## src/rtl/capi_seq_pkg.sv

```systemverilog
// Shared definitions for the sequential-tag retire path: error codes reported on o_err_type.
// A code of 00 means no error and only appears while o_err_v is low.
package capi_seq_pkg;

   localparam logic [1:0] ERR_NONE      = 2'b00;
   localparam logic [1:0] ERR_DUP_ALLOC = 2'b01;
   localparam logic [1:0] ERR_CMPL_NOUT = 2'b10;
   localparam logic [1:0] ERR_DUP_CMPL  = 2'b11;

endpackage

```

## src/rtl/capi_seq_sts_array.sv

```systemverilog
// Per-tag completion status store: one synchronous write port, one asynchronous read port.
// Write lands at the edge; read is combinational from the array. Contents are not reset.
module capi_seq_sts_array #(
   parameter int id_width  = 4,
   parameter int num_res   = 2**id_width,
   parameter int sts_width = 8
) (
   input  logic                 clk,
   input  logic                 we,
   input  logic [id_width-1:0]  waddr,
   input  logic [sts_width-1:0] wdata,
   input  logic [id_width-1:0]  raddr,
   output logic [sts_width-1:0] rdata
);

   logic [sts_width-1:0] mem [num_res];

   always_ff @(posedge clk) begin
      if (we) begin
         mem[waddr] <= wdata;
      end
   end

   assign rdata = mem[raddr];

endmodule

```

## src/rtl/capi_seq_retire_mgr.sv

```systemverilog
// In-order retire of sequentially issued tags; completions arrive out of order, retire needs done[rptr].
// o_ret_v is combinational from state (completion -> retire >= 1 cycle); o_ret_r low holds the retire stable.
module capi_seq_retire_mgr
   import capi_seq_pkg::*;
#(
   parameter int id_width  = 4,
   parameter int num_res   = 2**id_width,
   parameter int sts_width = 8
) (
   input  logic                 clk,
   input  logic                 reset,
   input  logic                 i_alloc_v,
   input  logic [id_width-1:0]  i_alloc_id,
   input  logic                 i_cmpl_v,
   input  logic [id_width-1:0]  i_cmpl_id,
   input  logic [sts_width-1:0] i_cmpl_sts,
   output logic                 o_ret_v,
   output logic [id_width-1:0]  o_ret_id,
   output logic [sts_width-1:0] o_ret_sts,
   input  logic                 o_ret_r,
   output logic                 o_free_v,
   output logic [id_width-1:0]  o_free_id,
   output logic [id_width:0]    o_outst,
   output logic                 o_err_v,
   output logic [1:0]           o_err_type
);

   localparam logic [id_width-1:0] RPTR_ONE = 1;
   localparam logic [id_width:0]   CNT_ONE  = 1;

   logic [num_res-1:0]  outst_q, outst_nxt;
   logic [num_res-1:0]  done_q, done_nxt;
   logic [id_width-1:0] rptr_q;
   logic [id_width:0]   cnt_q, cnt_nxt;
   logic                err_v_q;
   logic [1:0]          err_type_q;

   logic ret_fire;
   logic alloc_err, alloc_ok;
   logic cmpl_nout, cmpl_dup, cmpl_ok;
   logic err_v_nxt;
   logic [1:0] err_type_nxt;

   assign ret_fire = done_q[rptr_q] & o_ret_r;

   // Re-issuing the tag that retires this very cycle is legal: it is leaving as it comes back.
   assign alloc_err = i_alloc_v & outst_q[i_alloc_id] & ~(ret_fire && (i_alloc_id == rptr_q));
   assign alloc_ok  = i_alloc_v & ~alloc_err;

   // Completion checks use pre-edge outst, so a same-cycle alloc of the id does not cover it.
   assign cmpl_nout = i_cmpl_v & ~outst_q[i_cmpl_id];
   assign cmpl_dup  = i_cmpl_v &  outst_q[i_cmpl_id] &  done_q[i_cmpl_id];
   assign cmpl_ok   = i_cmpl_v &  outst_q[i_cmpl_id] & ~done_q[i_cmpl_id];

   always_comb begin
      outst_nxt = outst_q;
      done_nxt  = done_q;
      if (ret_fire) begin
         outst_nxt[rptr_q] = 1'b0;
         done_nxt[rptr_q]  = 1'b0;
      end
      // Set after clear so a same-cycle re-issue of the retiring tag leaves it outstanding.
      if (i_alloc_v) begin
         outst_nxt[i_alloc_id] = 1'b1;
      end
      if (cmpl_ok) begin
         done_nxt[i_cmpl_id] = 1'b1;
      end
   end

   always_comb begin
      cnt_nxt = cnt_q;
      unique case ({alloc_ok, ret_fire})
         2'b10:   cnt_nxt = cnt_q + CNT_ONE;
         2'b01:   cnt_nxt = cnt_q - CNT_ONE;
         default: cnt_nxt = cnt_q;
      endcase
   end

   always_comb begin
      err_v_nxt    = alloc_err | cmpl_nout | cmpl_dup;
      err_type_nxt = ERR_NONE;
      if (cmpl_nout) begin
         err_type_nxt = ERR_CMPL_NOUT;
      end else if (cmpl_dup) begin
         err_type_nxt = ERR_DUP_CMPL;
      end else if (alloc_err) begin
         err_type_nxt = ERR_DUP_ALLOC;
      end
   end

   always_ff @(posedge clk) begin
      if (reset) begin
         outst_q    <= '0;
         done_q     <= '0;
         rptr_q     <= '0;
         cnt_q      <= '0;
         err_v_q    <= 1'b0;
         err_type_q <= ERR_NONE;
      end else begin
         outst_q    <= outst_nxt;
         done_q     <= done_nxt;
         cnt_q      <= cnt_nxt;
         err_v_q    <= err_v_nxt;
         err_type_q <= err_type_nxt;
         if (ret_fire) begin
            rptr_q <= rptr_q + RPTR_ONE;
         end
      end
   end

   capi_seq_sts_array #(
      .id_width  (id_width),
      .num_res   (num_res),
      .sts_width (sts_width)
   ) u_sts (
      .clk   (clk),
      .we    (cmpl_ok),
      .waddr (i_cmpl_id),
      .wdata (i_cmpl_sts),
      .raddr (rptr_q),
      .rdata (o_ret_sts)
   );

   assign o_ret_v    = done_q[rptr_q];
   assign o_ret_id   = rptr_q;
   assign o_free_v   = ret_fire;
   assign o_free_id  = rptr_q;
   assign o_outst    = cnt_q;
   assign o_err_v    = err_v_q;
   assign o_err_type = err_type_q;

endmodule

```

## config.mk

```make
export PLATFORM = ihp-sg13g2
export DESIGN_NAME = capi_seq_retire_mgr
export DESIGN_NICKNAME = d
export VERILOG_FILES = /design/src/rtl/capi_seq_pkg.sv /design/src/rtl/capi_seq_sts_array.sv /design/src/rtl/capi_seq_retire_mgr.sv
export SDC_FILE = /design/constraint.sdc
export NUM_CORES = 1
export LEC_CHECK = 0
export ABC_AREA = 1
export BUFFER_PORTS_ARGS = -buffer_cell sg13g2_buf_2
export CAP_MARGIN = 20
export CORE_ASPECT_RATIO = 0.8
export CORE_MARGIN = 20
export CORE_UTILIZATION = 40
export DETAILED_ROUTE_END_ITERATION = 12
export GPL_TIMING_DRIVEN = 0
export PLACE_DENSITY = 0.65
export SYNTH_ARGS = -nofsm -noshare
export SYNTH_HDL_FRONTEND = slang
export SYNTH_SLANG_ARGS = --single-unit
```

## constraint.sdc

```tcl
create_clock -name clk -period 2.7 [get_ports clk]
set_input_delay 0.81 -clock clk [delete_from_list [all_inputs] [get_ports clk]]
set_output_delay 0.81 -clock clk [all_outputs]
set_load 0.005 [all_outputs]
```

==> results of run 1 <==
-- per-layer routing --
layer / vias up / wire (µm) / track usage [%] / part of all wire [%]
Metal1: 4231 / - / - / -
Metal2: 3805 / 19500 / 20.89 / 46
Metal3: 223 / 21250 / 17.20 / 50
Metal4: 5 / 1368 / 0 / 3.2
Metal5: - / 56 / 0 / 0.13
-- worst paths after layout --
| kind | from | endpoint | slack (ns) | cells after the start |
|---|---|---|---|---|
| max | flip-flop | o_ret_sts[1] | 0.1 | 9 |
| max reg2reg | o_free_id[0] | done_q[15] | 0.40 | 17 |
| min | u_sts.mem[10][1] | u_sts.mem[10][1] | 0.29 | 2 |
| min reg2reg | u_sts.mem[10][1] | u_sts.mem[10][1] | 0.29 | 2 |
-- cell usage in the layout, fill, tap and decap left out, drive strengths merged --
| cell | instances |
|---|---|
| a21oi | 97 |
| a22oi | 22 |
| and2 | 7 |
| buf | 227 |
| dfrbpq | 176 |
| inv | 92 |
| nand2 | 292 |
| nand2b | 12 |
| nand3 | 71 |
| nor2 | 35 |
| nor2b | 18 |
| nor3 | 3 |
| nor4 | 2 |
| o21ai | 188 |
| or4 | 1 |
| tiehi | 176 |
| xnor2 | 5 |
| xor2 | 6 |
-- through the flow --
step	std cells	setup TNS (ns)	hold slack, ns
floorplan	1254	0	0.2657
global placement	1297	0	0.2753
detailed placement	1359	-15.07	0.2811
CTS	1425	0	0.2895
global route	1430	0	0.2988
finish	1430	0	0.2889
-- critical path, stage by stage (launching register included) --
cell	delay (ns)
dfrbpq_2	0.21
buf_8	0.10
buf_1	0.15
buf_1	0.25
nand2_1	0.12
nand3_1	0.08
nand3_1	0.18
and2_1	0.12
a22oi_1	0.09
buf_2	0.11
-- cells in the mapped netlist (2+ instances only) --
| cell | instances |
|---|---|
| dfrbpq_1 | 176 |
| inv_2 | 2 |
| and2_1 | 7 |
| nand2_2 | 35 |
| nand2_1 | 257 |
| nor2_1 | 20 |
| a21oi_1 | 93 |
| nor3_1 | 2 |
| a21oi_2 | 4 |
| buf_1 | 42 |
| inv_1 | 72 |
| nor2b_1 | 9 |
| buf_16 | 2 |
| nor2b_2 | 9 |
| buf_2 | 3 |
| buf_4 | 19 |
| a22oi_1 | 22 |
| nand3_1 | 71 |
| o21ai_1 | 188 |
| nor4_1 | 2 |
| xor2_1 | 6 |
| xnor2_1 | 5 |
| nand2b_1 | 12 |
| nor2_2 | 15 |
-- report_power, final --
group / internal, µW / switching (µW)
logic: 71.5 / 152
clock network: 1780 / 891
registers: 3640 / 31.8
-- cell families after synthesis --
| kind of cell | count (synthesis) |
|---|---|
| AND/OR/NAND/NOR | 441 |
| AO/OA/AOI/OAI | 307 |
| flip-flops | 176 |
| buffers and inverters | 143 |
| XOR/XNOR | 11 |
| other | 1 |
-- layout make-up --
cell class	instances	area (µm²)	share of cell area, %
buffer	66	725.8	3.577
tie	176	1277	6.295
inverter	76	435.5	2.146
clock inverter	16	87.09	0.4292
sequential	176	8624	42.50
clock buffer	49	1504	7.413
multi-input combinational	759	6646	32.76
timing repair buffer	112	990.7	4.882
-- sequential cells by signal, indices dropped and copies added, names as in the netlist, named ones only --
signal and flops:
done_q 16, o_err_type 2, o_err_v 1, o_free_id 4
o_outst 5, outst_q 16, u_sts.mem 128
-- timing repair --
action                                  in CTS  in global routing
pin swaps                                    3                  3
endpoints found under the setup margin       9                 10
setup buffers                                2                  5
resized for setup                           16                 13
hold buffers                                 0                  0
gates cloned                                 0                  0
==> run summary, run 1 <==
================================================================================
Clock Tree Root                                                            buf_8
Highest fanout seen on the critical path                                       8
Syn. warnings                                                                  1
Status                                                              complete, but fails checks
Pins over their fanout limit                                                   1
Vias post-DR                                                                8264
X dimension of the die                                                  266.6 µm
Failing checks                                                      max-fanout violations
Sum of routed wire length over all layers                               42.18 mm
Remaining antenna violation count after routing                                0
Netlist Area Pre-Place                                               0.01643 mm²
Kind of launch point of the worst setup path                           flip-flop
Final worst path period share                                             96.44%
Top cell type's share of synthesized area                                 52.48%
Post-route minimum period                                               2.604 ns
Vias per std cell                                                          5.779
Fraction of layout cells with a size suffix above 1                       14.13%
Worst-Margin Slew                                                      0.3907 ns
Synth-to-layout area growth                                               23.49%
Ys flop type                                                            dfrbpq_1
Clock latency on the worst-skew pair                                     0.38 ns
First-iteration detailed-routing DRC count                                   422
Initial Utilization                                                       40.91%
Number of nets in the layout                                                1437
Layout fillers                                                              2372
Arrival time at the worst endpoint                                       1.79 ns
Class of the tightest hold or removal check                         flip-flop to flip-flop
Count of unresolved DRC violations after routing                               0
Clock buffers created by TritonCTS                                            49
Max-Cap Viols                                                                  0
Simple-gate portion of the synthesized area                               22.14%
Cell count after synthesis                                                  1079
Final non-filler cell area                                           0.02029 mm²
Row Count                                                                     47
Placement Setup Slack                                                 -0.2275 ns
Largest area contributor in the synthesized netlist                     dfrbpq_1
Number of buffers added on ports                                              43
RSZ-0062 raised after global routing                                       false
Worst-case headroom to the max-slew limit                                 84.42%
Number of antenna violations at the first check in global routing              0
Core outline area                                                    0.04017 mm²
Maximum number of buffers from clock root to sink                              3
Number of global-route vias before repair                                   8303
Die extent in y                                                         221.3 µm
Antenna fix cells                                                              0
Kind of end point of the critical path                                output pin
Register bit total from synthesis                                            176
Fraction of the mapped netlist area in compound gates                     17.32%
Drt wl/cell                                                             29.50 µm
Sink Count                                                                   176
Mean area per synthesized cell                                         15.23 µm²
Overflow after GRT                                                             0
GP Congestion                                                             0.4878
Number of well-tap cells placed                                                0
Final number of max-transition violations                                      0
Maximum clock skew at final layout                                    0.01176 ns
Xor and xnor fraction of the mapped netlist area                         0.9718%
Total routing usage reported by global routing                            9.434%
Area of placed instances                                             0.01854 mm²
Pin count of the biggest net entering global routing                          17
Distinct cells, synth                                                         30
Critical path type                                                  flip-flop to output pin
Utilization after layout                                                  50.52%
Number of iterations in the first detailed-routing pass                        4
Clock transition at path regs                                            0.03 ns
Slack of the critical path                                            0.09621 ns
Worst-case vdd ir drop                                                  7.162 mV
DP Wirelength                                                           32.51 mm
Leakage power figure                                                    1.335 µW
TritonCTS clock tree                                                        done
Cell types occupying the most area after synthesis                  dfrbpq_1 (52%), nand2_1 (11%), o21ai_1 (10%), a21oi_1 (5.1%), nand3_1 (3.9%)
Crit path required time                                                  1.89 ns
Final-report setup violation count                                             0
Top Ports                                                                     47
Die footprint                                                        0.05899 mm²
Achievable frequency                                                   384.1 MHz
Cell area power density                                             323.5 mW/mm²
Number of hold violations in the final report                                  0
Post-synthesis mux area share                                                 0%
Final total power                                                        6565 µW
Main combinational cell family by area after synthesis              simple AND/OR/NAND/NOR gates
Wire length of the first global-routing pass                            62.27 mm
CTS H-Tree Depth                                                               5
Share of synthesized area occupied by flip-flops and latches              52.48%
================================================================================
(Power assumes the default switching activity.)
==> inputs of run 2 (changes only) <==
SYNTH_HIERARCHICAL = 1   (was default)
==> run 2 against run 1 <==
  * Synthesized area is 1.7% higher
  * Largest power group unchanged
  * Critical path type is now input pin to flip-flop
  * Via count is 3.7% higher
  * Non-clock buffer count is 13 higher
  * Highest routed layer unchanged
  * The run still ends with max-fanout violations unresolved
==> run summary, run 2 <==
====================================================================================
Status                                                                  complete, but fails checks
Failing checks                                                          max-fanout violations
Arrival time at the worst endpoint                                           2.80 ns
Antenna fix cells                                                                  0
Count of unresolved DRC violations after routing                                   0
Metal2 Routed Length                                                        18.03 mm
Layout fillers                                                                  2399
CP dominant cell by count                                                      buf_2
Worst-case register-to-register setup slack                                  0.64 ns
Clock transition at path regs                                                0.03 ns
Sink Count                                                                       172
Routed wire length on Metal3                                                22.03 mm
Number of buffers added on ports                                                  44
Final number of max-transition violations                                          0
Syn. warnings                                                                      4
Internal power component                                                     5404 µW
Highest fanout seen on the critical path                                           8
Clock buffers created by TritonCTS                                                49
Number of antenna violations at the first check in global routing                  0
End point of the most critical hold path                                u_sts/mem[15][1]
Worst Hold Launch                                                       u_sts/mem[15][1]
GP Congestion                                                                 0.4811
Wire length of the first global-routing pass                                61.86 mm
Max reg flops                                                                    128
Fraction of power consumed by sequential logic                                 55.5%
Max-Cap Viols                                                                      0
Fraction of layout cells with a size suffix above 1                           15.20%
Top cell type's share of synthesized area                                     50.44%
Core outline area                                                        0.04051 mm²
Critical-path cell with the highest stage delay                                buf_2
FF-to-FF End                                                               done_q[3]
Largest area contributor in the synthesized netlist                         dfrbpq_1
DP Wirelength                                                               32.16 mm
Worst-case headroom to the max-slew limit                                     87.58%
Number of hold-repair buffers added at the cts stage                               0
Overflow after GRT                                                                 0
Depth of the critical timing path with buffers and inverters included             17
Die footprint                                                            0.05982 mm²
Critical path type                                                      input pin to flip-flop
First-iteration detailed-routing DRC count                                       486
Initial Utilization                                                           41.25%
Net switching power figure                                                   1066 µW
Most common cell in the synthesized netlist                                  nand2_1
Register bit total from synthesis                                                172
Worst-case vdd ir drop                                                      16.34 mV
Kind of launch point of the worst setup path                               input pin
Top Ports                                                                         47
Kind of end point of the critical path                                     flip-flop
Cell count after synthesis                                                      1153
Mean area per synthesized cell                                             14.49 µm²
Total length of routed Metal4 wires                                         1.301 mm
Number of well-tap cells placed                                                    0
Cell types occupying the most area after synthesis                      dfrbpq_1 (50%), nand2_1 (15%), o21ai_1 (7.0%), nand3_1 (5.8%), a21oi_1 (4.0%)
Achievable frequency                                                       389.3 MHz
Remaining antenna violation count after routing                                    0
Switching fraction of total power                                             16.47%
Cell class contributing the biggest share of worst-path delay           buffers and inverters
Netlist Area Pre-Place                                                   0.01671 mm²
Final total power                                                            6472 µW
Clock network fraction of design power                                         41.0%
CTS H-Tree Depth                                                                   5
Regs by FF count                                                        u_sts/mem: 128 flops, done_q: 16 flops, outst_q: 16 flops
RSZ-0062 raised after global routing                                           false
Number of nets in the layout                                                    1518
Final sum of negative setup slack                                               0 ns
Number of hold violations in the final report                                      0
Combinational power share                                                       3.6%
Share of synthesized area occupied by flip-flops and latches                  50.44%
Pin count of the biggest net entering global routing                              17
Ys flop type                                                                dfrbpq_1
Maximum clock skew at final layout                                       0.009225 ns
Vias post-DR                                                                    8573
Number of buffer and inverter stages on the critical path                          8
Top post-synthesis cells by count                                       nand2_1 (340), dfrbpq_1 (172), o21ai_1 (129)
Total routing usage reported by global routing                                9.181%
Crit path required time                                                      2.93 ns
Number of global-route vias before repair                                       8864
Slowest stage delay, CP                                                      0.17 ns
Distinct cells, synth                                                             33
Post-route minimum period                                                   2.568 ns
X dimension of the die                                                      268.5 µm
Register name with the most flops                                          u_sts/mem
Maximum number of buffers from clock root to sink                                  3
TritonCTS clock tree                                                            done
Die extent in y                                                             222.8 µm
Startpoint of the worst-slack reg-to-reg timing path                    o_free_id[1]
Class of the tightest hold or removal check                             flip-flop to flip-flop
Pins over their fanout limit                                                       1
Leakage power figure                                                        1.335 µW
Clock latency on the worst-skew pair                                         0.37 ns
Final worst path period share                                                 95.13%
Cell area power density                                                 314.1 mW/mm²
Length in cells of the worst reg-to-reg path                                      15
Most common cell after layout, fill and taps aside                           nand2_1
Sum of routed wire length over all layers                                   41.56 mm
Worst-Margin Slew                                                          0.3115 ns
Clock Tree Root                                                                buf_8
Final-report setup violation count                                                 0
Vias per std cell                                                              5.689
Row Count                                                                         47
Worst Hold Path Cells                                                              2
Synth-to-layout area growth                                                   23.34%
Drt wl/cell                                                                 27.57 µm
Number of iterations in the first detailed-routing pass                            5
Commonest cells after routing, fill and taps aside                      nand2_1 (339), tiehi (172), dfrbpq_1 (171), o21ai_1 (129), nand3_1 (107)
Crit path cell chain                                                    buf_2, nand2_1, inv_1, buf_1, buf_2, a22oi_1, a21oi_1, or4_1, and2_1, nand2_2, inv_2, and3_1, buf_2, nand2_2, buf_4, buf_2, o21ai_1
====================================================================================
-- run 2: kinds of logic after synthesis --
| kind of cell | after synthesis | share of synthesized area (%) |
|---|---|---|
| compound gates | 220 | 12.18 |
| xor+xnor | 7 | 0.6082 |
| buf+inv | 147 | 7.494 |
| flops | 172 | 50.44 |
| other cells | 2 | 0.08688 |
| simple gates | 605 | 29.19 |
-- run 2: cell type report --
type                    instances  area (µm²)  area share, %
plain buffers                  68       787.5          3.821
clock buffers                  49        1504          7.299
clock inverters                12       65.32         0.3170
inverters                      79       468.1          2.272
multi-input cells             832        7036          34.15
flip-flops and latches        172        8428          40.90
tie cells                     172        1248          6.058
repair buffers                123        1069          5.186
-- run 2: power groups by stage --
stage / logic (µW) / clock network, µW / registers, µW
floorplan: 146 / 0 / 3610
CTS: 223 / 2670 / 3590
detailed placement: 221 / 0 / 3620
global route: 260 / 2790 / 3590
finish: 231 / 2650 / 3590
global placement: 208 / 0 / 3620
-- run 2: worst max path at each step --
stage,startpoint,endpoint
floorplan,i_cmpl_id[1],u_sts/mem[9][2]
global placement,i_cmpl_id[0],u_sts/mem[14][5]
detailed placement,i_cmpl_id[0],u_sts/mem[2][6]
CTS,o_free_id[2],o_ret_sts[2]
global route,i_cmpl_id[0],u_sts/mem[4][5]
finish,i_cmpl_id[0],u_sts/mem[3][1]
-- run 2: repair_timing --
item,CTS,global route
gates resized for setup,16,28
setup buffers,13,6
pin swaps,11,1
setup endpoints to repair,122,107
-- run 2: tightest hold or removal path, cell delays in order (launching register included) --
cell and delay, ns:
dfrbpq_1 0.17, nand2_1 0.04, o21ai_1 0.04
-- run 2: metal layers --
layer   global-route usage (%)  up-vias  share of wire [%]
Metal5                       0        -               0.46
Metal4                       0       24                3.1
Metal3                   17.94      239                 53
Metal2                   18.77     3910                 43
Metal1                       -     4400                  -
-- run 2: stage by stage --
step | instances | hold WS [ns] | util (%) | area [µm²] | worst slack [ns]
3_5_place_dp | 1427 | 0.2788 | 46.35 | 18780 | -0.7408
5_1_grt | 1507 | 0.2995 | 50.87 | 20610 | 0.01339
4_1_cts | 1501 | 0.2869 | 50.62 | 20500 | 0.01768
3_3_place_gp | 1367 | 0.2745 | 45.28 | 18340 | -0.4421
6_report | 1507 | 0.2886 | 50.87 | 20610 | 0.1316
2_1_floorplan | 1323 | 0.2650 | - | 17940 | 0.4082
==> inputs of run 3 (changes only) <==
ABC_AREA = default   (was 1)
PLACE_DENSITY = 0.66   (was 0.65)
clock period = 2.96 ns   (was 2.7 ns; I/O delays follow)
==> run 3 against run 2 <==
  * The flow still finishes with violations (max-fanout violations)
  * Critical path depth fell by 11
  * Sequential share of layout area rose by 2.7 points
  * Non-clock buffer count fell by 62
  * Synthesized area fell by 4.2%
  * Via count fell by 35%
  * Sequential power fell by 8.9%
  * Setup slack improved by 0.045 ns
==> run summary, run 3 <==
================================================================================
Status                                                              complete, but fails checks
Failing checks                                                      max-fanout violations
Cell types occupying the most area after synthesis                  dfrbpq_1 (53%), mux2_1 (14%), mux4_1 (12%), buf_8 (2.2%), a21o_1 (1.7%)
Non-filler cells, final                                                      960
Final worst path period share                                             94.03%
Highest fanout seen on the critical path                                       8
Number of antenna violations at the first check in global routing              0
Switching fraction of total power                                         15.51%
Wire length of the first global-routing pass                            46.10 mm
Cell area power density                                             304.1 mW/mm²
Top cell type's share of synthesized area                                 52.64%
Metal3 track demand over resource in global routing                       13.75%
Worst-case vdd ir drop                                                  3.972 mV
Maximum number of buffers from clock root to sink                              3
Area taken by flip-flops and latches                                0.008426 mm²
Antenna fix cells                                                              0
Number of hold violations in the final report                                  0
Ys flop type                                                            dfrbpq_1
Commonest cells after routing, fill and taps aside                  dfrbpq_1 (172), tiehi (172), mux2_1 (126), buf_1 (54), mux4_1 (51)
Fraction of layout cells with a size suffix above 1                       15.10%
Count of unresolved DRC violations after routing                               0
Slack of the critical path                                             0.1766 ns
CTS H-Tree Depth                                                               5
Achievable frequency                                                   359.3 MHz
Internal power component                                                 4966 µW
Clock network fraction of design power                                     40.8%
Leakage power figure                                                    1.335 µW
Remaining antenna violation count after routing                                0
Worst-case headroom to the max-slew limit                                 78.63%
Net switching power figure                                              912.2 µW
Final sum of negative setup slack                                           0 ns
Share of synthesized area occupied by flip-flops and latches              52.64%
Metal4 capacity usage during global routing                                   0%
Clock Tree Root                                                            buf_8
Pins over their fanout limit                                                   1
Busiest grt layer                                                         Metal2
Largest area contributor in the synthesized netlist                     dfrbpq_1
Regs by FF count                                                    u_sts/mem: 128 flops, done_q: 16 flops, outst_q: 16 flops
Maximum clock skew at final layout                                   0.005478 ns
Worst-Margin Slew                                                      0.5357 ns
Class of the tightest hold or removal check                         flip-flop to flip-flop
Kind of end point of the critical path                                output pin
Vias post-DR                                                                5565
Register name with the most flops                                      u_sts/mem
Row Count                                                                     46
Register bit total from synthesis                                            172
Pin count of the biggest net entering global routing                          17
GR Metal2 Demand/Resource                                                 15.15%
Worst Hold Path Cells                                                          2
Most common cell in the synthesized netlist                             dfrbpq_1
Layout fillers                                                              2143
Die footprint                                                        0.05772 mm²
Clock transition at path regs                                            0.03 ns
Final-report setup violation count                                             0
Sink Count                                                                   172
Final number of max-transition violations                                      0
Mean area per synthesized cell                                         24.00 µm²
Number of iterations in the first detailed-routing pass                        4
Top post-synthesis cells by count                                   dfrbpq_1 (172), mux2_1 (126), mux4_1 (51)
Length in cells of the worst reg-to-reg path                                  10
First-iteration detailed-routing DRC count                                   252
Vias per std cell                                                          5.797
Sum of routed wire length over all layers                               30.98 mm
Initial Utilization                                                       41.24%
Synth-to-layout area growth                                               20.78%
End point of the most critical hold path                             outst_q[15]
Distinct cells, synth                                                         32
Drt wl/cell                                                             32.28 µm
DP Cell Count                                                                899
Clock buffers created by TritonCTS                                            49
Worst Hold Launch                                                    outst_q[15]
Netlist Area Pre-Place                                               0.01601 mm²
Clock latency on the worst-skew pair                                     0.37 ns
DP Wirelength                                                           22.85 mm
Total routing usage reported by global routing                            7.208%
Fraction of power consumed by sequential logic                             55.7%
Top Ports                                                                     47
Kind of launch point of the worst setup path                           flip-flop
Worst-case register-to-register setup slack                              0.77 ns
Core outline area                                                    0.03881 mm²
Startpoint of the worst-slack reg-to-reg timing path                o_free_id[1]
Arrival time at the worst endpoint                                       1.90 ns
Post-route minimum period                                               2.783 ns
Cell count after synthesis                                                   667
X dimension of the die                                                  263.7 µm
Syn. warnings                                                                  4
Number of buffers added on ports                                              33
Max reg flops                                                                128
GP Congestion                                                             0.4850
RSZ-0062 raised after global routing                                       false
Placement Setup Slack                                                -0.07108 ns
Number of global-route vias before repair                                   6147
Multi-input gate area in the final layout                           0.006677 mm²
Utilization after layout                                                  49.81%
Combinational power share                                                   3.5%
Critical path type                                                  flip-flop to output pin
Die extent in y                                                         218.9 µm
Number of well-tap cells placed                                                0
Max-Cap Viols                                                                  0
FF-to-FF End                                                         outst_q[10]
TritonCTS clock tree                                                        done
Number of nets in the layout                                                 971
Overflow after GRT                                                             0
Crit path required time                                                  2.07 ns
================================================================================
## run 3: changes by cell type in the layout (fill, tap and decap cells not counted), sizes merged, moves of 63 or more
cell   delta
mux2    +134
nand3   -103
inv      -67
o21ai   -114
a21oi    -63
nand2   -335
## run 3: cells by family after synthesis
kind of cell,synth area share (%)
buffers and inverters,5.555
XOR/XNOR,0.5441
AO/OA/AOI/OAI,4.552
multiplexers,27.42
flip-flops,52.64
AND/OR/NAND/NOR,9.193
other,0.09069
## run 3: through the flow
step | hold slack, ns | total power [µW] | area, µm²
finish | 0.3010 | 5880 | 19330
global route | 0.3249 | 6040 | 19330
CTS | 0.3007 | 5905 | 19330
detailed placement | 0.2932 | 3508 | 17750
global placement | 0.2863 | 3498 | 17540
floorplan | 0.2717 | 3446 | 17240
## run 3: final cells by class
| cell class | instances | share of cell area (%) |
|---|---|---|
| plain buffers | 67 | 4.252 |
| repair buffers | 62 | 2.703 |
| tie cells | 172 | 6.457 |
| flip-flops and latches | 172 | 43.59 |
| clock buffers | 49 | 7.780 |
| multi-input cells | 414 | 34.54 |
| clock inverters | 12 | 0.3379 |
| inverters | 12 | 0.3473 |
## run 3: critical path, cell delays in order (launching register included)
cell and delay (ns):
dfrbpq_1 0.16, buf_1 0.19, buf_1 0.21, nor2_1 0.46, a22oi_1 0.25, nand2_1 0.14, buf_2 0.11
## run 3: per-layer routing
| metal | part of all wire, % | wire (µm) |
|---|---|---|
| Metal4 | 0.95 | 294 |
| Metal3 | 52 | 16080 |
| Metal5 | 0 | 0 |
| Metal2 | 47 | 14610 |
## run 3: what timing repair did
item	4_1_cts	5_1_grt
setup endpoints to repair	6	8
resized for setup	3	4
hold buffers	0	0
pin swaps	0	0
setup buffers	0	0
## run 3: how the worst max path moves through the flow
stage	from	to	slack, ns	cells past startpoint
6_report	o_free_id[3]	o_ret_sts[7]	0.18	6
3_5_place_dp	i_cmpl_id[0]	u_sts/mem[7][2]	-0.07	10
4_1_cts	o_free_id[0]	o_ret_sts[6]	0.009	7
5_1_grt	o_free_id[3]	o_ret_sts[7]	0.03	6
2_1_floorplan	i_cmpl_id[0]	u_sts/mem[10][0]	0.69	8
3_3_place_gp	i_cmpl_id[0]	u_sts/mem[7][2]	0.26	9
## run 3: power groups by stage
stage	Clock, µW	Sequential [µW]	Combinational, µW
after floorplan	0	3290	152
after global placement	0	3300	196
after detailed placement	0	3300	205
after CTS	2420	3280	206
after global routing	2530	3280	230
final	2400	3270	208
